This design was run with modified .lib files in place of the original ASAP7 PDK's. Gate delays, capacitances and power were changed (see the excerpt below), so these are not the results of the original ASAP7. The PDK's .lef, .gds and wire RC files are unchanged.

**src/rtl/exec_op_sequencer.sv**
```systemverilog
// ---------------------------------------------------------------------------
// exec_op_sequencer
//
// Execute-stage controller that owns the shared ALU and the 3-bit flag
// register. Single-cycle ALU instructions pass straight through to the ALU,
// and the ALU's result and flags are registered one cycle later. MUL is run
// as a DATA_W-iteration shift-add loop on the same ALU. Upstream is stalled
// while the loop runs. A flush discards the instruction being issued and
// aborts any multiply that is in flight.
//
// Ports
//   clk          in   clock, all state updates on the rising edge
//   rst          in   asynchronous, active-high reset
//   issue_valid  in   an instruction is presented this cycle
//   issue_kind   in   00 NOP, 01 ALU, 10 MUL, 11 reserved (treated as NOP)
//   issue_func   in   ALU control code for an ALU instruction
//   op_a         in   operand 1 / multiplicand
//   op_b         in   operand 2 / multiplier
//   flush        in   kill the issuing instruction and any in-flight op
//   stall        out  upstream must hold its instruction
//   alu_ctrl     out  ALU control code
//   alu_in1      out  ALU operand 1
//   alu_in2      out  ALU operand 2
//   alu_result   in   ALU result
//   alu_flag     in   ALU flags, [0]=Z [1]=N [2]=C
//   res_valid    out  one-cycle pulse, result/flags updated by a finished op
//   result       out  registered result, held between ops
//   flags        out  registered flags, held between ops
//
// State table
//   state      | meaning
//   IDLE       | accepting instructions, ALU driven from the issue operands
//   MUL_RUN    | shift-add multiply loop owns the ALU, upstream stalled
// ---------------------------------------------------------------------------
module exec_op_sequencer #(
    parameter int          DATA_W   = 16,
    parameter logic [2:0]  ADD_CODE = 3'b010
) (
    input  logic              clk,
    input  logic              rst,
    input  logic              issue_valid,
    input  logic [1:0]        issue_kind,
    input  logic [2:0]        issue_func,
    input  logic [DATA_W-1:0] op_a,
    input  logic [DATA_W-1:0] op_b,
    input  logic              flush,
    output logic              stall,
    output logic [2:0]        alu_ctrl,
    output logic [DATA_W-1:0] alu_in1,
    output logic [DATA_W-1:0] alu_in2,
    input  logic [DATA_W-1:0] alu_result,
    input  logic [2:0]        alu_flag,
    output logic              res_valid,
    output logic [DATA_W-1:0] result,
    output logic [2:0]        flags
);

    localparam int                CNT_W    = (DATA_W > 2) ? $clog2(DATA_W) : 1;
    localparam logic [CNT_W-1:0]  CNT_LAST = CNT_W'(DATA_W - 1);
    localparam logic [1:0]        KIND_ALU = 2'b01;
    localparam logic [1:0]        KIND_MUL = 2'b10;

    typedef enum logic {
        ST_IDLE    = 1'b0,
        ST_MUL_RUN = 1'b1
    } state_t;

    state_t            state_q,     state_d;
    logic [DATA_W-1:0] acc_q,       acc_d;
    logic [DATA_W-1:0] mcand_q,     mcand_d;
    logic [DATA_W-1:0] mplier_q,    mplier_d;
    logic [CNT_W-1:0]  count_q,     count_d;
    logic [DATA_W-1:0] result_q,    result_d;
    logic [2:0]        flags_q,     flags_d;
    logic              res_valid_q, res_valid_d;

    // Flags produced by a completed multiply: carry is meaningless for a
    // truncated product, so it is always reported as clear.
    logic [2:0]        mul_flags;

    assign mul_flags = {1'b0, alu_result[DATA_W-1], (alu_result == '0)};

    // -----------------------------------------------------------------------
    // State register
    // -----------------------------------------------------------------------
    always_ff @(posedge clk or posedge rst) begin
        if (rst) begin
            state_q     <= ST_IDLE;
            acc_q       <= '0;
            mcand_q     <= '0;
            mplier_q    <= '0;
            count_q     <= '0;
            result_q    <= '0;
            flags_q     <= '0;
            res_valid_q <= 1'b0;
        end else begin
            state_q     <= state_d;
            acc_q       <= acc_d;
            mcand_q     <= mcand_d;
            mplier_q    <= mplier_d;
            count_q     <= count_d;
            result_q    <= result_d;
            flags_q     <= flags_d;
            res_valid_q <= res_valid_d;
        end
    end

    // -----------------------------------------------------------------------
    // Next-state logic
    // -----------------------------------------------------------------------
    always_comb begin
        state_d     = state_q;
        acc_d       = acc_q;
        mcand_d     = mcand_q;
        mplier_d    = mplier_q;
        count_d     = count_q;
        result_d    = result_q;
        flags_d     = flags_q;
        res_valid_d = 1'b0;

        case (state_q)
            ST_IDLE: begin
                // Flush beats issue; NOP and the reserved kind change nothing.
                if (issue_valid && !flush) begin
                    if (issue_kind == KIND_ALU) begin
                        result_d    = alu_result;
                        flags_d     = alu_flag;
                        res_valid_d = 1'b1;
                    end else if (issue_kind == KIND_MUL) begin
                        mcand_d  = op_a;
                        mplier_d = op_b;
                        acc_d    = '0;
                        count_d  = '0;
                        state_d  = ST_MUL_RUN;
                    end
                end
            end

            ST_MUL_RUN: begin
                if (flush) begin
                    // Abort wins even on the final iteration; result and
                    // flags keep whatever the last completed op left there.
                    state_d = ST_IDLE;
                end else begin
                    acc_d    = alu_result;
                    mcand_d  = mcand_q << 1;
                    mplier_d = mplier_q >> 1;
                    count_d  = count_q + CNT_W'(1);
                    // Fixed iteration count, no early exit on a zero
                    // multiplier. Flags are only published with the
                    // product so they always describe a finished op.
                    if (count_q == CNT_LAST) begin
                        result_d    = alu_result;
                        flags_d     = mul_flags;
                        res_valid_d = 1'b1;
                        state_d     = ST_IDLE;
                    end
                end
            end

            default: begin
                state_d = ST_IDLE;
            end
        endcase
    end

    // -----------------------------------------------------------------------
    // Output logic
    // -----------------------------------------------------------------------
    always_comb begin
        stall    = 1'b0;
        alu_ctrl = 3'b000;
        alu_in1  = op_a;
        alu_in2  = op_b;

        if (state_q == ST_MUL_RUN) begin
            stall    = 1'b1;
            alu_ctrl = ADD_CODE;
            alu_in1  = acc_q;
            alu_in2  = mplier_q[0] ? mcand_q : '0;
        end else if (issue_valid && (issue_kind == KIND_ALU)) begin
            alu_ctrl = issue_func;
        end
    end

    assign res_valid = res_valid_q;
    assign result    = result_q;
    assign flags     = flags_q;

endmodule

```
**config.mk**
```make
export PLATFORM = asap7
export DESIGN_NAME = exec_op_sequencer
export DESIGN_NICKNAME = d
export VERILOG_FILES = /design/src/rtl/exec_op_sequencer.sv
export SDC_FILE = /design/constraint.sdc
export NUM_CORES = 1
export LEC_CHECK = 0
export BC_NLDM_LIB_FILES = /design/modified/asap7sc7p5t_AO_RVT_FF_nldm_211120.lib /design/modified/asap7sc7p5t_INVBUF_RVT_FF_nldm_220122.lib /design/modified/asap7sc7p5t_OA_RVT_FF_nldm_211120.lib /design/modified/asap7sc7p5t_SIMPLE_RVT_FF_nldm_211120.lib /design/modified/asap7sc7p5t_SEQ_RVT_FF_nldm_220123.lib
export BUFFER_PORTS_ARGS = -buffer_cell BUFx2_ASAP7_75t_R
export CAP_MARGIN = 10
export CORE_ASPECT_RATIO = 1.25
export CORE_MARGIN = 1
export CORE_UTILIZATION = 59
export CORNER = BC
export DETAILED_ROUTE_END_ITERATION = 7
export PLACE_DENSITY = 0.95
export SETUP_SLACK_MARGIN = 15.0
export SLEW_MARGIN = 20
export SYNTH_ARGS = -nofsm -noshare
export SYNTH_HDL_FRONTEND = slang
export SYNTH_SLANG_ARGS = --single-unit
export TNS_END_PERCENT = 10
```
**constraint.sdc**
```tcl
# times in ps, capacitances in fF
create_clock -name clk -period 775 [get_ports clk]
set_input_delay 38.75 -clock clk [delete_from_list [all_inputs] [get_ports clk]]
set_output_delay 38.75 -clock clk [all_outputs]
set_load 1 [all_outputs]
```
**asap7_excerpts/config.mk**
```make
# Some lines of asap7/config.mk
# The design's config.mk overrides what is set with ?=.
export DONT_USE_CELLS          = *x1p*_ASAP7* *xp*_ASAP7*
export DONT_USE_CELLS          += SDF* ICG*
export MIN_ROUTING_LAYER       ?= M2
export MIN_CLK_ROUTING_LAYER   ?= M4
export MAX_ROUTING_LAYER       ?= M7
```
**asap7_excerpts/tech.lef**
```lef
# Some lines of asap7/lef/asap7_tech_1x_201209.lef
LAYER M1
  TYPE ROUTING ;
  DIRECTION VERTICAL ;
  PITCH 0.036 ;
  WIDTH 0.018 ;
END M1
LAYER M2
  TYPE ROUTING ;
  DIRECTION HORIZONTAL ;
  WIDTH 0.018 ;
  PITCH 0.045 0.036 ;
END M2
LAYER M3
  TYPE ROUTING ;
  DIRECTION VERTICAL ;
  PITCH 0.036 ;
  WIDTH 0.018 ;
END M3
LAYER M4
  TYPE ROUTING ;
  DIRECTION HORIZONTAL ;
  PITCH 0.048 ;
  WIDTH 0.024 ;
END M4
LAYER M5
  TYPE ROUTING ;
  DIRECTION VERTICAL ;
  PITCH 0.048 ;
  WIDTH 0.024 ;
END M5
LAYER M6
  TYPE ROUTING ;
  DIRECTION HORIZONTAL ;
  PITCH 0.064 ;
  WIDTH 0.032 ;
END M6
LAYER M7
  TYPE ROUTING ;
  DIRECTION VERTICAL ;
  PITCH 0.064 ;
  WIDTH 0.032 ;
  TYPE ROUTING ;
  DIRECTION VERTICAL ;
END M7
# Some lines of asap7/lef/asap7sc7p5t_28_R_1x_220121a.lef
SITE asap7sc7p5t
  CLASS CORE ;
  SIZE 0.054 BY 0.270 ;
END asap7sc7p5t
```
**asap7_excerpts/setRC.tcl**
```tcl
# Some lines of asap7/setRC.tcl
# kohm/um and fF/um, for estimates until the routed wires are extracted.
set_layer_rc -layer M2 -resistance 4.62311E-02 -capacitance 1.84542E-01
set_layer_rc -layer M3 -resistance 3.63251E-02 -capacitance 1.53955E-01
set_layer_rc -layer M4 -resistance 2.03083E-02 -capacitance 1.89434E-01
set_layer_rc -layer M5 -resistance 1.93005E-02 -capacitance 1.71593E-01
set_layer_rc -layer M6 -resistance 1.18619E-02 -capacitance 1.76146E-01
set_layer_rc -layer M7 -resistance 1.25311E-02 -capacitance 1.47030E-01
set_wire_rc -signal -resistance 3.23151E-02 -capacitance 1.73323E-01
set_wire_rc -clock -resistance 5.13971E-02 -capacitance 1.44549E-01
```
**asap7_excerpts/modified/cells.lib**
```liberty
/* modified .lib (not the original values) */
/* An excerpt, not the whole library; the values are the modified ones that the flow read. Cells:
   for some kinds of gate, the type with the most total area after synthesis (run 1). It also covers
   part of the worst setup path after layout (run 1). Some of that path's arcs have their delay
   table, with only the index points near the path's slews and loads. Of an arc's conditions, only
   those that set its delay on the path are kept. Further tables are examples, with their first few
   index points only. All files have the units and conditions of the first. Other cells, attributes
   and tables are omitted. */
/* /design/modified/asap7sc7p5t_AO_RVT_FF_nldm_211120.lib (modified) */
library (asap7sc7p5t_AO_RVT_FF_nldm_211120) {
  delay_model : table_lookup;
  capacitive_load_unit (1,ff);
  leakage_power_unit : "1pW";
  time_unit : "1ps";
  voltage_unit : "1V";
  input_threshold_pct_fall : 50;
  input_threshold_pct_rise : 50;
  nom_voltage : 0.77;
  output_threshold_pct_fall : 50;
  output_threshold_pct_rise : 50;
  slew_lower_threshold_pct_fall : 10;
  slew_lower_threshold_pct_rise : 10;
  slew_upper_threshold_pct_fall : 90;
  slew_upper_threshold_pct_rise : 90;
  lu_table_template (delay_template_7x7_x1) {
    variable_1 : input_net_transition;
    variable_2 : total_output_net_capacitance;
  }
  power_lut_template (power_template_7x7_x1) {
    variable_1 : input_transition_time;
    variable_2 : total_output_net_capacitance;
  }
  cell (AO21x1_ASAP7_75t_R) {
    area : 0.08748;
    leakage_power () {
      value : 54.9501;
    }
    pin (Y) {
      direction : output;
      function : "(A1 * A2) + (B)";
      max_capacitance : 46.08;
      timing () {
        related_pin : "A1";
        timing_sense : positive_unate;
        timing_type : combinational;
        cell_rise (delay_template_7x7_x1) {
          index_1 ("5, 10, 20");
          index_2 ("0.72, 1.44, 2.88");
          values ( \
            "16.4894, 19.5313, 24.9799", \
            "17.6635, 20.7104, 26.1517", \
            "19.6074, 22.7101, 28.2093" \
          );
        }
      }
      internal_power () {
        related_pin : "B";
        when : "(!A1 * !A2)";
        rise_power (power_template_7x7_x1) {
          index_1 ("5, 10");
          index_2 ("0.72, 1.44, 2.88");
          values ( \
            "0.0959135, 0.100426, 0.104339", \
            "0.0913081, 0.0950211, 0.0990713" \
          );
        }
      }
    }
    pin (A1) {
      direction : input;
      capacitance : 0.489806;
    }
    pin (A2) {
      direction : input;
      capacitance : 0.500997;
    }
    pin (B) {
      direction : input;
      capacitance : 0.501226;
    }
  }
}
/* /design/modified/asap7sc7p5t_INVBUF_RVT_FF_nldm_220122.lib (modified) */
library (asap7sc7p5t_INVBUF_RVT_FF_nldm_211120) {
  lu_table_template (delay_template_7x7_x1) {
    variable_1 : input_net_transition;
    variable_2 : total_output_net_capacitance;
  }
  cell (BUFx2_ASAP7_75t_R) {
    area : 0.0729;
    leakage_power () {
      value : 40.8799;
    }
    pin (Y) {
      direction : output;
      function : "A";
      max_capacitance : 92.16;
      timing () {
        related_pin : "A";
        timing_sense : positive_unate;
        timing_type : combinational;
        cell_fall (delay_template_7x7_x1) {
          index_1 ("20, 40");
          index_2 ("1.44, 2.88");
          values ( \
            "27.9642, 31.3843", \
            "35.2862, 38.9055" \
          );
        }
      }
    }
    pin (A) {
      direction : input;
      capacitance : 0.484715;
    }
  }
  cell (BUFx3_ASAP7_75t_R) {
    area : 0.08748;
    pin (Y) {
      direction : output;
      function : "A";
      max_capacitance : 92.16;
      timing () {
        related_pin : "A";
        timing_sense : positive_unate;
        timing_type : combinational;
        cell_fall (delay_template_7x7_x1) {
          index_1 ("160, 320");
          index_2 ("46.08, 92.16");
          values ( \
            "114.745, 169.576", \
            "136.841, 191.698" \
          );
        }
      }
    }
    pin (A) {
      direction : input;
      capacitance : 0.582551;
    }
  }
  cell (INVx1_ASAP7_75t_R) {
    area : 0.04374;
    leakage_power () {
      value : 15.6558;
    }
    pin (Y) {
      direction : output;
      function : "!A";
      max_capacitance : 46.08;
      timing () {
        related_pin : "A";
        timing_sense : negative_unate;
        timing_type : combinational;
        cell_rise (delay_template_7x7_x1) {
          index_1 ("5, 10");
          index_2 ("0.72, 1.44");
          values ( \
            "8.2369, 11.3689", \
            "10.5809, 14.0359" \
          );
        }
      }
    }
    pin (A) {
      direction : input;
      capacitance : 0.663205;
    }
  }
}
/* /design/modified/asap7sc7p5t_OA_RVT_FF_nldm_211120.lib (modified) */
library (asap7sc7p5t_OA_RVT_FF_nldm_211120) {
  lu_table_template (delay_template_7x7_x1) {
    variable_1 : input_net_transition;
    variable_2 : total_output_net_capacitance;
  }
  power_lut_template (power_template_7x7_x1) {
    variable_1 : input_transition_time;
    variable_2 : total_output_net_capacitance;
  }
  cell (OAI21x1_ASAP7_75t_R) {
    area : 0.11664;
    leakage_power () {
      value : 66.8495;
    }
    pin (Y) {
      direction : output;
      function : "(!A1 * !A2) + (!B)";
      max_capacitance : 46.08;
      timing () {
        related_pin : "B";
        timing_sense : negative_unate;
        timing_type : combinational;
        when : "(!A1 * A2)";
        cell_fall (delay_template_7x7_x1) {
          index_1 ("80, 160, 320");
          index_2 ("0.72, 1.44, 2.88");
          values ( \
            "16.8673, 20.613, 27.3174", \
            "21.1749, 26.2133, 34.8124", \
            "26.5292, 32.8919, 44.0518" \
          );
        }
      }
      internal_power () {
        related_pin : "B";
        when : "(!A1 * A2)";
        rise_power (power_template_7x7_x1) {
          index_1 ("5, 10, 20");
          index_2 ("0.72, 1.44, 2.88");
          values ( \
            "0.340732, 0.34732, 0.356483", \
            "0.332838, 0.336814, 0.345214", \
            "0.332932, 0.33595, 0.339093" \
          );
        }
      }
    }
    pin (A1) {
      direction : input;
      capacitance : 1.0905;
    }
    pin (A2) {
      direction : input;
      capacitance : 0.94945;
    }
    pin (B) {
      direction : input;
      capacitance : 1.21342;
    }
  }
}
/* /design/modified/asap7sc7p5t_SIMPLE_RVT_FF_nldm_211120.lib (modified) */
library (asap7sc7p5t_SIMPLE_RVT_FF_nldm_250407) {
  lu_table_template (delay_template_7x7) {
    variable_1 : input_net_transition;
    variable_2 : total_output_net_capacitance;
  }
  cell (AND3x1_ASAP7_75t_R) {
    area : 0.08748;
    cell_leakage_power : 45.1376;
    leakage_power () {
      value : 45.1376;
    }
    pin (Y) {
      direction : output;
      function : "(A * B * C)";
      max_capacitance : 46.08;
      timing () {
        related_pin : "A";
        timing_sense : positive_unate;
        timing_type : combinational;
        cell_rise (delay_template_7x7) {
          index_1 ("5, 10");
          index_2 ("0.72, 1.44, 2.88");
          values ( \
            "20.043, 23.3005, 28.8629", \
            "21.6409, 24.8803, 30.434" \
          );
        }
      }
    }
    pin (A) {
      direction : input;
      capacitance : 0.725187;
    }
    pin (B) {
      direction : input;
      capacitance : 0.679816;
    }
    pin (C) {
      direction : input;
      capacitance : 0.716413;
    }
  }
  cell (NAND2x1_ASAP7_75t_R) {
    area : 0.08748;
    cell_leakage_power : 37.2416;
    leakage_power () {
      value : 37.2416;
    }
    pin (Y) {
      direction : output;
      function : "(!A) + (!B)";
      max_capacitance : 46.08;
      timing () {
        related_pin : "A";
        timing_sense : negative_unate;
        timing_type : combinational;
        cell_rise (delay_template_7x7) {
          index_1 ("80, 160, 320");
          index_2 ("2.88, 5.76");
          values ( \
            "63.2753, 84.4426", \
            "87.4006, 115.106", \
            "123.456, 160.261" \
          );
        }
      }
    }
    pin (A) {
      direction : input;
      capacitance : 1.08977;
    }
    pin (B) {
      direction : input;
      capacitance : 1.09136;
    }
  }
  cell (NOR2x1_ASAP7_75t_R) {
    area : 0.08748;
    cell_leakage_power : 18.8079;
    leakage_power () {
      value : 18.8079;
    }
    pin (Y) {
      direction : output;
      function : "(!A * !B)";
      max_capacitance : 46.08;
      timing () {
        related_pin : "A";
        timing_sense : negative_unate;
        timing_type : combinational;
        cell_rise (delay_template_7x7) {
          index_1 ("5, 10, 20");
          index_2 ("0.72, 1.44");
          values ( \
            "7.61952, 9.74092", \
            "8.98815, 11.1773", \
            "10.7514, 13.3614" \
          );
        }
      }
    }
    pin (A) {
      direction : input;
      capacitance : 0.947813;
    }
    pin (B) {
      direction : input;
      capacitance : 0.960645;
    }
  }
  cell (OR4x1_ASAP7_75t_R) {
    area : 0.10206;
    cell_leakage_power : 27.316;
    leakage_power () {
      value : 27.316;
    }
    pin (Y) {
      direction : output;
      function : "(A) + (B) + (C) + (D)";
      max_capacitance : 46.08;
      timing () {
        related_pin : "A";
        timing_sense : positive_unate;
        timing_type : combinational;
        cell_rise (delay_template_7x7) {
          index_1 ("5, 10, 20");
          index_2 ("0.72, 1.44, 2.88");
          values ( \
            "10.3712, 12.5125, 16.5285", \
            "11.853, 13.997, 18.0247", \
            "13.8957, 16.0824, 20.1444" \
          );
        }
      }
    }
    pin (A) {
      direction : input;
      capacitance : 0.545252;
    }
    pin (B) {
      direction : input;
      capacitance : 0.509325;
    }
    pin (C) {
      direction : input;
      capacitance : 0.508237;
    }
    pin (D) {
      direction : input;
      capacitance : 0.523268;
    }
  }
  cell (TIEHIx1_ASAP7_75t_R) {
    area : 0.04374;
    cell_leakage_power : 0.579447;
    leakage_power () {
      value : 0.579447;
    }
    pin (H) {
      direction : output;
      function : "1";
    }
  }
}
/* /design/modified/asap7sc7p5t_SEQ_RVT_FF_nldm_220123.lib (modified) */
library (asap7sc7p5t_SEQ_RVT_FF_nldm_220123) {
  lu_table_template (delay_template_7x7) {
    variable_1 : input_net_transition;
    variable_2 : total_output_net_capacitance;
  }
  power_lut_template (passive_power_template_7x1) {
    variable_1 : input_transition_time;
  }
  cell (DFFASRHQNx1_ASAP7_75t_R) {
    area : 0.37908;
    leakage_power () {
      value : 81.9885;
    }
    pin (QN) {
      direction : output;
      function : "IQN";
      max_capacitance : 46.08;
      timing () {
        related_pin : "CLK";
        timing_sense : non_unate;
        timing_type : rising_edge;
        cell_fall (delay_template_7x7) {
          index_1 ("10, 20, 40");
          index_2 ("11.52, 23.04");
          values ( \
            "124.882, 171.987", \
            "129.646, 176.742", \
            "136.71, 183.863" \
          );
        }
      }
    }
    pin (CLK) {
      direction : input;
      capacitance : 0.513215;
      internal_power () {
        when : "(!D * !RESETN * !SETN * !QN)";
        rise_power (passive_power_template_7x1) {
          index_1 ("5, 10");
          values ( \
            "0.26091, 0.257135" \
          );
        }
      }
    }
    pin (D) {
      direction : input;
      capacitance : 0.635898;
    }
    pin (RESETN) {
      direction : input;
      capacitance : 0.818967;
    }
    pin (SETN) {
      direction : input;
      capacitance : 1.18775;
    }
    ff (IQN,IQNN) {
      clear : "!SETN";
      clocked_on : "CLK";
      next_state : "!D";
      preset : "!RESETN";
    }
  }
}
```
The following results are with the modified .lib, not the original.
* After elaboration in Yosys (flattened, before gate mapping)
Cells that the tools add are included.
W data, S select, Z words.
** Storage, ports and cells
- Output and inout port bits :: 56
- Latch bits :: 0
- ROM bits :: 0
- Input bits :: 60
- Bits in registers :: 73
- Memories kept :: 0
- Memory bits (writable) :: 0
** Cells by class
- Reduce and logical (&&, ||, !) cells :: 6
- Multiply operators :: 0
- $lt $le $gt $ge :: 0
- Shift operators :: 0
- Add/sub/neg operators :: 1
- Mux-type cells :: 47
- Bitwise logic cells :: 1
- Equal/unequal tests :: 9
- Divide/modulo/power cells :: 0
** Operators by type and width (count)
- $mux W16 :: 19
- $pmux W16 S2 :: 4
- $mux W3 :: 6
- $logic_not A16 Y1 :: 1
- $mux W4 :: 4
- $mux W1 :: 10
- $ne A2 B2 Y1 const B :: 5
- $pmux W4 S2 :: 1
- $reduce_and A4 Y1 :: 2
- $pmux W3 S2 :: 1
- $add A4 B1 Y4 const B :: 1
- $eq A4 B4 Y1 const B :: 1
- $pmux W1 S2 :: 2
- $eq A2 B1 Y1 const B :: 1
- $eq A2 B2 Y1 const B :: 1
- $logic_and A1 B1 Y1 :: 2
- $ne A2 B1 Y1 const B :: 1
- $logic_not A1 Y1 :: 1
- $not A1 Y1 :: 1

* Logic depth before layout (Yosys ltp)
Gate-level depths: netlist (run 1).
- Depth in word-level cells :: 5
- Gate-level depth with buffers :: 8
- Mapped depth without buffers :: 4

* Worst setup path after synthesis (run 1)
No wires, ideal clock.
- Path kind :: reg2reg
- From :: register state_q
- To :: register flags_q[2], in the netlist flags[2]
- Data required time :: 749.9 ps
- Setup time :: 25.1 ps
- Stages on the path, launching flop included :: 9
- Arrival time :: 275.8 ps
- Period minus slack after synthesis :: 300.8 ps
- Setup slack :: 474.2 ps
- Path through :: DFFASRHQNx1 -> BUFx6f -> AND2x2 -> AO33x2 -> BUFx6f -> NAND2x2 -> BUFx6f -> AO32x1 -> BUFx3
** On the way
- Cells in the longest elaborated chain, start to end :: 3
- Elaborated cells on any way between the ends :: 7
- Classes of those cells :: 4 x eq/ne; 1 x mux; 1 x bitwise; 1 x reduce/logical
** Ends and longest elaborated chain
- start: declaration :: RTL line 68 : state_t state_q, state_d;
- start signal: assignment :: RTL line 97 : state_q <= state_d;
- $not A1 Y1
- $ne A2 B2 Y1 (no source line)
- $reduce_and A4 Y1 (no source line)
- end signal: assignment :: RTL line 103 : flags_q <= flags_d;
- end: declaration :: RTL line 74 : logic [2:0] flags_q, flags_d;
Parallel ways exist; a longest one is shown, timed or not.
A chain may end at the register's enable or synchronous reset.

* Worst setup path in the final report (run 1)
- From :: register state_q
- To :: output port alu_in1[1]
** On the way
- Cells in the longest elaborated chain, start to end :: 1
** Ends and longest elaborated chain
- $mux W16 :: RTL line 176 : if (state_q == ST_MUL_RUN) begin
- end: declaration :: RTL line 49 : output logic [DATA_W-1:0] alu_in1,
Every way passes these cells.

* The excerpt's cells in the synthesized netlist (run 1)
** Instances and area
- DFFASRHQNx1 :: count 73, area of all instances 27.673 um^2
- AO21x1 :: count 52, area of all instances 4.549 um^2
- OAI21x1 :: count 31, area of all instances 3.616 um^2
- BUFx2 :: count 46, area of all instances 3.353 um^2
- INVx1 :: count 65, area of all instances 2.843 um^2
- AND3x1 :: count 22, area of all instances 1.925 um^2
- NAND2x1 :: count 18, area of all instances 1.575 um^2
- NOR2x1 :: count 18, area of all instances 1.575 um^2
- OR4x1 :: count 3, area of all instances 0.306 um^2
- BUFx3 :: count 1, area of all instances 0.087 um^2
- TIEHIx1 :: count 1, area of all instances 0.044 um^2
- types not in the excerpt (16) :: count 90, area of all instances 10.512 um^2
- all cells :: count 420, area of all instances 58.058 um^2

* Slew, load and delay along the final worst setup path (run 1)
Loads are pin plus wire capacitance. Wire resistance can move a delay away from a plain table lookup.
** Launch
- Path kind :: reg2out
- Clock arrival at the launching flip-flop :: 73.6 ps
** Arc by arc
- DFFASRHQNx1 :: timing arc CLK->QN, transitions rise->fall, wire delay to the input 0.0 ps, input transition 27.6 ps, output load 18.56 fF, cell delay 159.1 ps, arrival at the output 232.7 ps
- BUFx3 :: timing arc A->Y, transitions fall->fall, wire delay to the input 0.9 ps, input transition 181.1 ps, output load 62.90 fF, cell delay 120.3 ps, arrival at the output 353.9 ps
- NAND2x1 :: timing arc A->Y, transitions fall->rise, wire delay to the input 34.9 ps, input transition 213.9 ps, output load 2.91 fF, cell delay 99.8 ps, arrival at the output 488.6 ps
- OAI21x1 :: timing arc B->Y, transitions rise->fall, wire delay to the input 0.2 ps, input transition 108.2 ps, output load 0.56 fF, cell delay 17.4 ps, arrival at the output 506.2 ps
- BUFx2 :: timing arc A->Y, transitions fall->fall, wire delay to the input 0.0 ps, input transition 33.8 ps, output load 1.19 fF, cell delay 32.4 ps, arrival at the output 538.6 ps
** End of the path
- Arrival time :: 538.7 ps
- Data required time :: 736.2 ps
- Setup slack :: 197.5 ps

The following results are with the modified .lib, not the original.
==> results by group, run 1 <==
Clock tree
  • CTS sink cnt: 73
  • Clock latency on the worst-skew pair: 74 ps
  • H-tree depth: 3
  • Clock root buffer: BUFx4
  • CTS Buf Count: 9
  • CTS max path bufs: 2
  • Clock transition at path regs: 28 ps
  • TritonCTS clock tree: done

Worst setup path
  • Crit path capture type: output pin
  • Critical path endpoint: alu_in1[1]
  • WP data arrival: 539 ps
  • Crit path max-delay family: flip-flops
  • R2R Path Start: state_q
  • Levels on crit path: 4
  • Slowest cell on the critical path: DFFASRHQNx1
  • Crit Path Class: reg -> out
  • Crit path cell chain: BUFx3, NAND2x1, OAI21x1, BUFx2
  • Worst r2r dst: flags[2]
  • Buffers and inverters on the worst path: 2
  • CP Launch Point: state_q
  • Worst endpoint required time: 736 ps
  • CP peak stage delay: 159 ps
  • R2r worst-path depth: 4
  • R2R setup slack: 215 ps
  • CP startpoint kind: flop
  • Max FO, Critical Path: 70

Power and ir drop
  • Maximum VDD drop: 2.077 mV
  • Power per standard cell area: 5486 nW/um^2
  • Comb pwr share: 0.284
  • Clock share of power: 0.370
  • Register share of total power: 0.346
  • Internal power: 0.0002826 W
  • Static Leak: 17.90 nW
  • Sw Ratio: 0.3152
  • Psw: 0.0001300 W

Floorplan
  • Rows: 40
  • Starting Density: 0.6107
  • IO Pins: 116
  • Die extent in y: 13.09 um
  • Die W: 10.87 um
  • Core area: 95.06 um^2
  • Die area: 142.3 um^2

Drt
  • Via density: 6.908
  • 1st-pass router iterations: 4
  • Vias: 4905
  • DR WL/cell: 2.017 um
  • WL final: 1.432 mm
  • Drt first-iter violations: 124
  • Drc violations: 0
  • Post-route ant nets: 0

Hold path
  • Min-Delay Startpoint: alu_result[3]
  • Worst hold-check path type: in -> reg

Synthesis
  • Mapped cell area: 58.06 um^2
  • Yosys reg bits: 73
  • Syn_area_per_cell: 0.1382 um^2
  • Yosys cell types: 27
  • Post-Syn Instances: 420
  • Post-synthesis sequential area ratio: 0.4766
  • Synth Warn #: 1

Finish
  • Layout Cells excl Fill: 710
  • Layout Nets: 685
  • Fraction of layout cells with a size suffix above 1: 0.3413
  • Post-route design area: 75.22 um^2
  • N_diodes: 0
  • P&R area growth vs syn: 29.56%

Timing
  • Fin crit share: 0.7451
  • Setup tns final: 0 ps
  • Final WS setup: 197.5 ps
  • Worst slew pin tran: 246.5 ps
  • Max transition margin: 0.2296
  • Clock Skew: 3.649 ps
  • Maximum clock rate: 1.732 GHz
  • Final Hold Violating Endpoints: 0
  • Slew Limit Fails: 0
  • Final Critical Period: 577.5 ps
  • Final setup fails: 0
  • RSZ-0062 raised after global routing: false

Global routing
  • Largest net degree at the start of global routing: 74
  • GR Overflow Total: 0
  • Vias in the first global route: 4733
  • Global-route wire length before repair: 2.247 mm
  • Gr usage total: 0.1226

Place
  • DP HPWL: 977.2 um
  • GPL Wtd Cong: 0.5600
  • PortBufs: 115
  • Placed instance count: 639
  • Setup WS pre-CTS: 233.0 ps
  • DP Area: 68.25 um^2

Run status
  • Status: finished clean

Job
  • Maxcap violations: 0
[flip-flops by register name, summed over array words and instances (netlist names)]
name	cells
flags	3
acc_q	16
mcand_q	16
count_q	4
mplier_q	16
res_valid	1
result	16
state_q	1
[layer usage]
metal / GRT usage / wire length, um / vias to the layer above
M7: 0 / 0 / -
M6: 0 / 0 / 0
M5: 0.04474 / 67 / 0
M4: 0.03768 / 208 / 72
M3: 0.2678 / 747 / 500
M2: 0.2506 / 409 / 2561
M1: - / - / 1772
[area by class of cell]
class / count / area (um^2)
Tie cell: 73 / 3.193
Fill cell: 417 / 19.84
Timing Repair Buffer: 172 / 13.06
Multi-Input combinational cell: 231 / 23.62
Tap cell: 80 / 2.333
Clock buffer: 13 / 2.202
Clock inverter: 3 / 0.2624
Inverter: 65 / 2.872
Sequential cell: 73 / 27.67
[through the flow]
stage,total power [W],util,hold WS (ps)
6_report,0.0004126,0.7913,2.392
5_1_grt,0.0004234,0.7913,0.06553
4_1_cts,0.0004079,0.7784,0.1665
3_5_place_dp,0.0002516,0.7179,61.99
3_3_place_gp,0.0002487,0.7179,61.43
2_1_floorplan,0.0002243,-,38.13
[repair_timing]
item,in CTS,in global routing
hold buffers,45,8
setup buffers,0,0
hold endpoints to repair,51,24
gates resized for setup,0,0
endpoints found under the setup margin,0,0
[logic make-up (layout without fill, tap and decap cells)]
family | after synthesis | in the layout | synth area share
AO/OA/AOI/OAI | 157 | 157 | 0.2911
buffers and inverters | 115 | 253 | 0.1158
flip-flops | 73 | 73 | 0.4766
other | 1 | 73 | 0.0007534
AND/OR/NAND/NOR | 74 | 74 | 0.1158
[worst register-to-register path: cells and delay by family (launching register included)]
kind                   cells  stage delay, ps
AO/OA/AOI/OAI              2             168
flip-flops                 1             163
AND/OR/NAND/NOR            1              85
buffers and inverters      1             126
[worst min-delay path by stage]
stage                     cells past startpoint   endpoint  slack (ps)
after global routing                          3   acc_q[1]        0.07
after global placement                        2   flags[2]          61
after CTS                                     3  acc_q[13]         0.2
after floorplan                               2  acc_q[15]          38
after detailed placement                      2   flags[2]          62
final                                         3   acc_q[3]           2
[cell usage in the layout (no fill, tap or decap), types with 3 or more instances in the layout]
cell type / count
NOR2x1: 18
OAI21x1: 31
INVx1: 64
BUFx2: 168
OA21x2: 17
DFFASRHQNx1: 73
BUFx16f: 6
OR4x1: 3
AO32x1: 34
AND2x2: 5
TIEHIx1: 73
AND3x1: 22
AO21x1: 52
AO22x1: 18
NAND2x1: 18
BUFx4: 9
[cells in the mapped netlist (all sizes together)]
library cell,count,share of area
AO33,1,0.0025
NOR2,18,0.027
AOI22,1,0.0025
OAI22,1,0.0025
AND4,1,0.0018
OA21,17,0.030
AND2,5,0.0075
AND3,22,0.033
BUF,50,0.067
OR5,2,0.0040
AOI21,1,0.0020
OAI21,31,0.062
AO32,34,0.068
NAND2,19,0.030
OR2,1,0.0015
OA211,1,0.0020
NOR3,1,0.0028
AO22,18,0.041
DFFASRHQN,73,0.48
OR3,2,0.0030
TIEHI,1,0.00075
OR4,3,0.0053
AO21,52,0.078
INV,65,0.049
[power groups by stage]
stage	sequential (W)	combinational [W]	clock, W
floorplan	0.000143	0.0000815	0
global placement	0.000145	0.000104	0
detailed placement	0.000146	0.000106	0
CTS	0.000143	0.000113	0.000152
global route	0.000144	0.000123	0.000156
finish	0.000143	0.000117	0.000153
Power figures use the tool's default switching activity.
==> inputs of run 2 (changes only) <==
--- a/config.mk
+++ b/config.mk
@@ -10,10 +10,10 @@
 export CAP_MARGIN = 10
 export CORE_ASPECT_RATIO = 1.25
 export CORE_MARGIN = 1
-export CORE_UTILIZATION = 59
+export CORE_UTILIZATION = 49
 export CORNER = BC
 export DETAILED_ROUTE_END_ITERATION = 7
-export PLACE_DENSITY = 0.95
+export PLACE_DENSITY = 0.88
 export SETUP_SLACK_MARGIN = 15.0
 export SLEW_MARGIN = 20
 export SYNTH_ARGS = -nofsm -noshare
==> constraint.sdc (replaced) <==
# times in ps, capacitances in fF
create_clock -name clk -period 520 [get_ports clk]
set_input_delay 26 -clock clk [delete_from_list [all_inputs] [get_ports clk]]
set_output_delay 26 -clock clk [all_outputs]
set_load 1 [all_outputs]
The following results are with the modified .lib, not the original.
==> results by group, run 2 (synthesis results as in run 1) <==
Run status
  • Status: finished clean

Place
  • PortBufs: 115
  • Setup WS pre-CTS: 148.5 ps
  • DP HPWL: 1.026 mm
  • GPL Wtd Cong: 0.5606
  • Placed instance count: 649
  • DP Area: 68.72 um^2

Worst setup path
  • WP data arrival: 419 ps
  • Crit path capture type: output pin
  • Crit Path Class: reg -> out
  • Max FO, Critical Path: 83
  • CP startpoint kind: flop
  • CP Launch Point: state_q
  • Worst endpoint required time: 494 ps
  • R2R Path Start: state_q
  • Slowest cell on the critical path: DFFASRHQNx1
  • Crit path cell chain: BUFx6f, NAND2x1, OAI21x1, BUFx2
  • CP peak stage delay: 115 ps

Timing
  • Fin Hold WS: 2.111 ps
  • Worst slew pin tran: 188.4 ps
  • Final Critical Period: 444.7 ps
  • Maximum clock rate: 2.249 GHz
  • Setup tns final: 0 ps
  • Clock Skew: 3.412 ps
  • Fin crit share: 0.8551
  • Final WS setup: 75.33 ps
  • Final Hold Violating Endpoints: 0
  • Final setup fails: 0
  • Slew Limit Fails: 0
  • RSZ-0062 raised after global routing: false
  • Max transition margin: 0.4111

Finish
  • Area of the multi-input gates: 23.62 um^2
  • Layout Cells excl Fill: 732
  • Reg area: 27.67 um^2
  • Commonest non-fill, non-tap cells in the layout: 180 x BUFx2, 73 x DFFASRHQNx1, 73 x TIEHIx1
  • N_diodes: 0
  • Fill cells: 559
  • Layout Nets: 699
  • P&R area growth vs syn: 30.64%
  • Commonest non-fill, non-tap cell in the layout: BUFx2
  • Fraction of layout cells with a size suffix above 1: 0.3556
  • Post-route design area: 75.85 um^2

Hold path
  • Worst hold-check path type: in -> reg
  • Min-Delay Startpoint: op_a[5]

Clock tree
  • Clock latency on the worst-skew pair: 73 ps
  • CTS max path bufs: 2
  • Post-CTS sizing: 0
  • TritonCTS clock tree: done
  • Setup bufs post-CTS: 0
  • CTS Buf Count: 9
  • Hold_buf cts: 62
  • CTS sink cnt: 73
  • Clock root buffer: BUFx4
  • H-tree depth: 3
  • Clock transition at path regs: 27 ps

Drt
  • Via density: 6.758
  • Drc violations: 0
  • Wire length on M2: 425 um
  • 1st-pass router iterations: 4
  • Drt first-iter violations: 119
  • M3 WL: 765 um
  • DR WL/cell: 1.990 um
  • Post-route ant nets: 0
  • Vias: 4947
  • WL final: 1.457 mm
  • Wire length on M4: 200 um

Global routing
  • GR Overflow Total: 0
  • Vias in the first global route: 4752
  • Global-route wire length before repair: 2.303 mm
  • Gr usage total: 0.1085
  • Largest net degree at the start of global routing: 84

Floorplan
  • Die W: 11.74 um
  • Die extent in y: 14.17 um
  • Starting Density: 0.5056
  • Core area: 114.8 um^2
  • IO Pins: 116
  • Die area: 166.3 um^2
  • Rows: 44

Power and ir drop
  • Maximum VDD drop: 2.515 mV
  • Power per standard cell area: 7384 nW/um^2
  • Static Leak: 17.91 nW

Job
  • Maxcap violations: 0
run 2: cell type report:
type | instances | share of cell area
sequential | 73 | 0.3649
tie | 73 | 0.04210
tap | 88 | 0.03383
inverter | 65 | 0.03787
multi-input combinational | 231 | 0.3114
timing repair buffer | 186 | 0.1869
clock buffer | 12 | 0.01903
clock inverter | 4 | 0.004037
run 2: power breakdown:
group / switching, W / leakage [nW] / internal [W] / total [W]
registers: 0.0000278 / 3.55 / 0.000184 / 0.000212
logic: 0.0000848 / 13.7 / 0.0000943 / 0.000179
clock network: 0.0000778 / 0.649 / 0.0000909 / 0.000169
total: 0.000190 / 17.9 / 0.000370 / 0.000560
run 2: worst max-delay path: cells and delay by family (launching register included):
family | cells | cell delay, ps
DFF | 1 | 115
buffers and inverters | 2 | 107
and+or+nand+nor | 1 | 84
AOI/OAI and AO/OA | 1 | 19
run 2: metal layers:
layer / global-route usage / vias up / share of wire
M1: - / 1800 / -
M2: 0.2182 / 2607 / 0.29
M3: 0.2334 / 472 / 0.53
M4: 0.03722 / 68 / 0.14
M5: 0.03955 / 0 / 0.045
M6: 0 / 0 / 0
M7: 0 / - / 0
run 2: path summary, 6_finish.rpt:
path	to	slack (ps)	cells after the start
setup reg to reg	flags[2]	114	5
setup / recovery	alu_in1[13]	75	4
hold reg to reg	flags[1]	67	1
min in group asynchronous	mcand_q[3]	10	5
max in group asynchronous	flags[1]	383	7
hold / removal	mcand_q[5]	2	5
run 2: per-stage QoR:
step,total power (W),util
6_report,0.0005601,0.6605
5_1_grt,0.0005769,0.6605
3_5_place_dp,0.0003762,0.5984
4_1_cts,0.0005547,0.6530
2_1_floorplan,0.0003343,-
3_3_place_gp,0.0003721,0.5984
==> inputs of run 3 (changes only) <==
--- a/config.mk
+++ b/config.mk
@@ -9,11 +9,11 @@
 export BUFFER_PORTS_ARGS = -buffer_cell BUFx2_ASAP7_75t_R
 export CAP_MARGIN = 10
 export CORE_ASPECT_RATIO = 1.25
-export CORE_MARGIN = 1
-export CORE_UTILIZATION = 49
+export CORE_MARGIN = 2
+export CORE_UTILIZATION = 59
 export CORNER = BC
 export DETAILED_ROUTE_END_ITERATION = 7
-export PLACE_DENSITY = 0.88
+export PLACE_DENSITY = 0.95
 export SETUP_SLACK_MARGIN = 15.0
 export SLEW_MARGIN = 20
 export SYNTH_ARGS = -nofsm -noshare
==> constraint.sdc (replaced) <==
# times in ps, capacitances in fF
create_clock -name clk -period 550 [get_ports clk]
set_input_delay 27.5 -clock clk [delete_from_list [all_inputs] [get_ports clk]]
set_output_delay 27.5 -clock clk [all_outputs]
set_load 1 [all_outputs]
The following results are with the modified .lib, not the original.
==> results by group, run 3 (synthesis results as in run 1) <==
Run status
  • Status: finished clean

Timing
  • Slew Limit Fails: 0
  • Worst slew pin tran: 211.0 ps
  • Max transition margin: 0.3406
  • Final Critical Period: 435.5 ps
  • Final Hold Violating Endpoints: 0
  • Fin Hold WS: 1.357 ps
  • Clock Skew: 3.747 ps
  • Fin crit share: 0.7918
  • Final setup fails: 0
  • RSZ-0062 raised after global routing: false
  • Maximum clock rate: 2.296 GHz
  • Setup tns final: 0 ps

Hold path
  • Min-Delay Startpoint: op_a[11]
  • Worst hold-check path type: in -> reg
  • WHS Path Cells: 5
  • Hold EP: mcand_q[11]

Finish
  • Layout Nets: 703
  • N_diodes: 0
  • Commonest non-fill, non-tap cell in the layout: BUFx2
  • Fraction of layout cells with a size suffix above 1: 0.3596
  • Fill cells: 429
  • P&R area growth vs syn: 31.44%
  • Commonest non-fill, non-tap cells in the layout: 185 x BUFx2, 73 x DFFASRHQNx1, 73 x TIEHIx1
  • Layout Utilization: 0.8028

Drt
  • Drc violations: 0
  • Vias: 5023
  • Via density: 6.900
  • WL final: 1.564 mm
  • Drt first-iter violations: 168
  • DR WL/cell: 2.148 um
  • Post-route ant nets: 0
  • 1st-pass router iterations: 4

Global routing
  • Largest net degree at the start of global routing: 87
  • Vias in the first global route: 4641
  • GR Overflow Total: 0
  • Global-route wire length before repair: 2.400 mm
  • Gr usage total: 0.09551

Worst setup path
  • Buffers and inverters on the worst path: 2
  • R2R setup slack: 140 ps
  • Max FO, Critical Path: 86
  • Slowest cell on the critical path: DFFASRHQNx1
  • CP peak stage delay: 101 ps
  • Crit path max-delay family: buffers and inverters
  • R2r worst-path depth: 6
  • Worst endpoint required time: 523 ps
  • Crit path cell chain: BUFx6f, NOR2x1, AO22x1, BUFx2
  • Crit Path Class: reg -> out
  • WP data arrival: 408 ps
  • R2R Path Start: state_q
  • Worst r2r dst: flags[2]
  • CP startpoint kind: flop
  • Crit path capture type: output pin

Floorplan
  • Rows: 40
  • Die area: 194.2 um^2
  • Die W: 12.87 um
  • Die extent in y: 15.09 um
  • Starting Density: 0.6107
  • IO Pins: 116
  • Core area: 95.06 um^2

Place
  • DP HPWL: 1.093 mm
  • PortBufs: 115
  • GPL Wtd Cong: 0.5862

Power and ir drop
  • Maximum VDD drop: 2.443 mV
  • Power per standard cell area: 7374 nW/um^2
  • Static Leak: 18.19 nW

Clock tree
  • CTS Buf Count: 9
  • CTS max path bufs: 2
  • Clock root buffer: BUFx4
  • H-tree depth: 3
  • Clock transition at path regs: 29 ps
  • TritonCTS clock tree: done
  • CTS sink cnt: 73
  • Clock latency on the worst-skew pair: 74 ps

Job
  • Maxcap violations: 0
## run 3: worst max path at each step
| stage | from | end | slack [ps] | depth (start not counted) |
|---|---|---|---|---|
| final | state_q | alu_in2[13] | 115 | 4 |
| after global routing | state_q | alu_in2[13] | 94 | 4 |
| after CTS | state_q | alu_in2[13] | 122 | 4 |
| after detailed placement | state_q | mcand_q[10] | 170 | 4 |
| after global placement | state_q | mcand_q[10] | 175 | 4 |
| after floorplan | state_q | flags[2] | 249 | 8 |
## run 3: worst reg2reg max path, stage by stage, from the launching register on
cell and delay, ps:
DFFASRHQNx1 101, INVx1 17, BUFx3 42, AO33x2 81, NAND2x2 83, AO32x1 46
BUFx2 24
## run 3: power breakdown
group / switching, W / total [W] / internal [W]
combinational: 0.0000805 / 0.000170 / 0.0000895
clock: 0.0000790 / 0.000192 / 0.000113
sequential: 0.0000264 / 0.000201 / 0.000174
## run 3: routing by layer
metal	vias up	wire [um]	track usage
M7	-	0	0
M6	0	0	0
M5	0	73	0.03628
M4	78	241	0.03966
M3	515	798	0.1994
M2	2622	450	0.1912
M1	1808	-	-
## run 3: final cells by class
cell class	instances	area, um^2	area share
clock buffers	13	1.852	0.02426
clock inverters	3	0.3208	0.004203
inverters	65	2.872	0.03764
multi-input cells	231	23.62	0.3095
flip-flops and latches	73	27.67	0.3626
well taps	80	2.333	0.03057
tie cells	73	3.193	0.04184
repair buffers	190	14.45	0.1893
## run 3: repair_timing
item                                    in CTS  in global routing
hold buffers                                62                  8
setup buffers                                0                  0
resized for setup                            0                  0
endpoints found under the setup margin       0                  0
endpoints found under the hold margin      104                 18
## run 3: through the flow
step / instance area (um^2) / setup WS (ps) / power, W / instances
finish: 76.31 / 114.5 / 0.0005627 / 728
floorplan: 61.21 / 249.2 / 0.0003160 / 492
global route: 76.31 / 94.48 / 0.0005786 / 728
global placement: 68.39 / 175.3 / 0.0003517 / 640
detailed placement: 68.39 / 169.9 / 0.0003552 / 640
CTS: 75.09 / 121.8 / 0.0005555 / 718
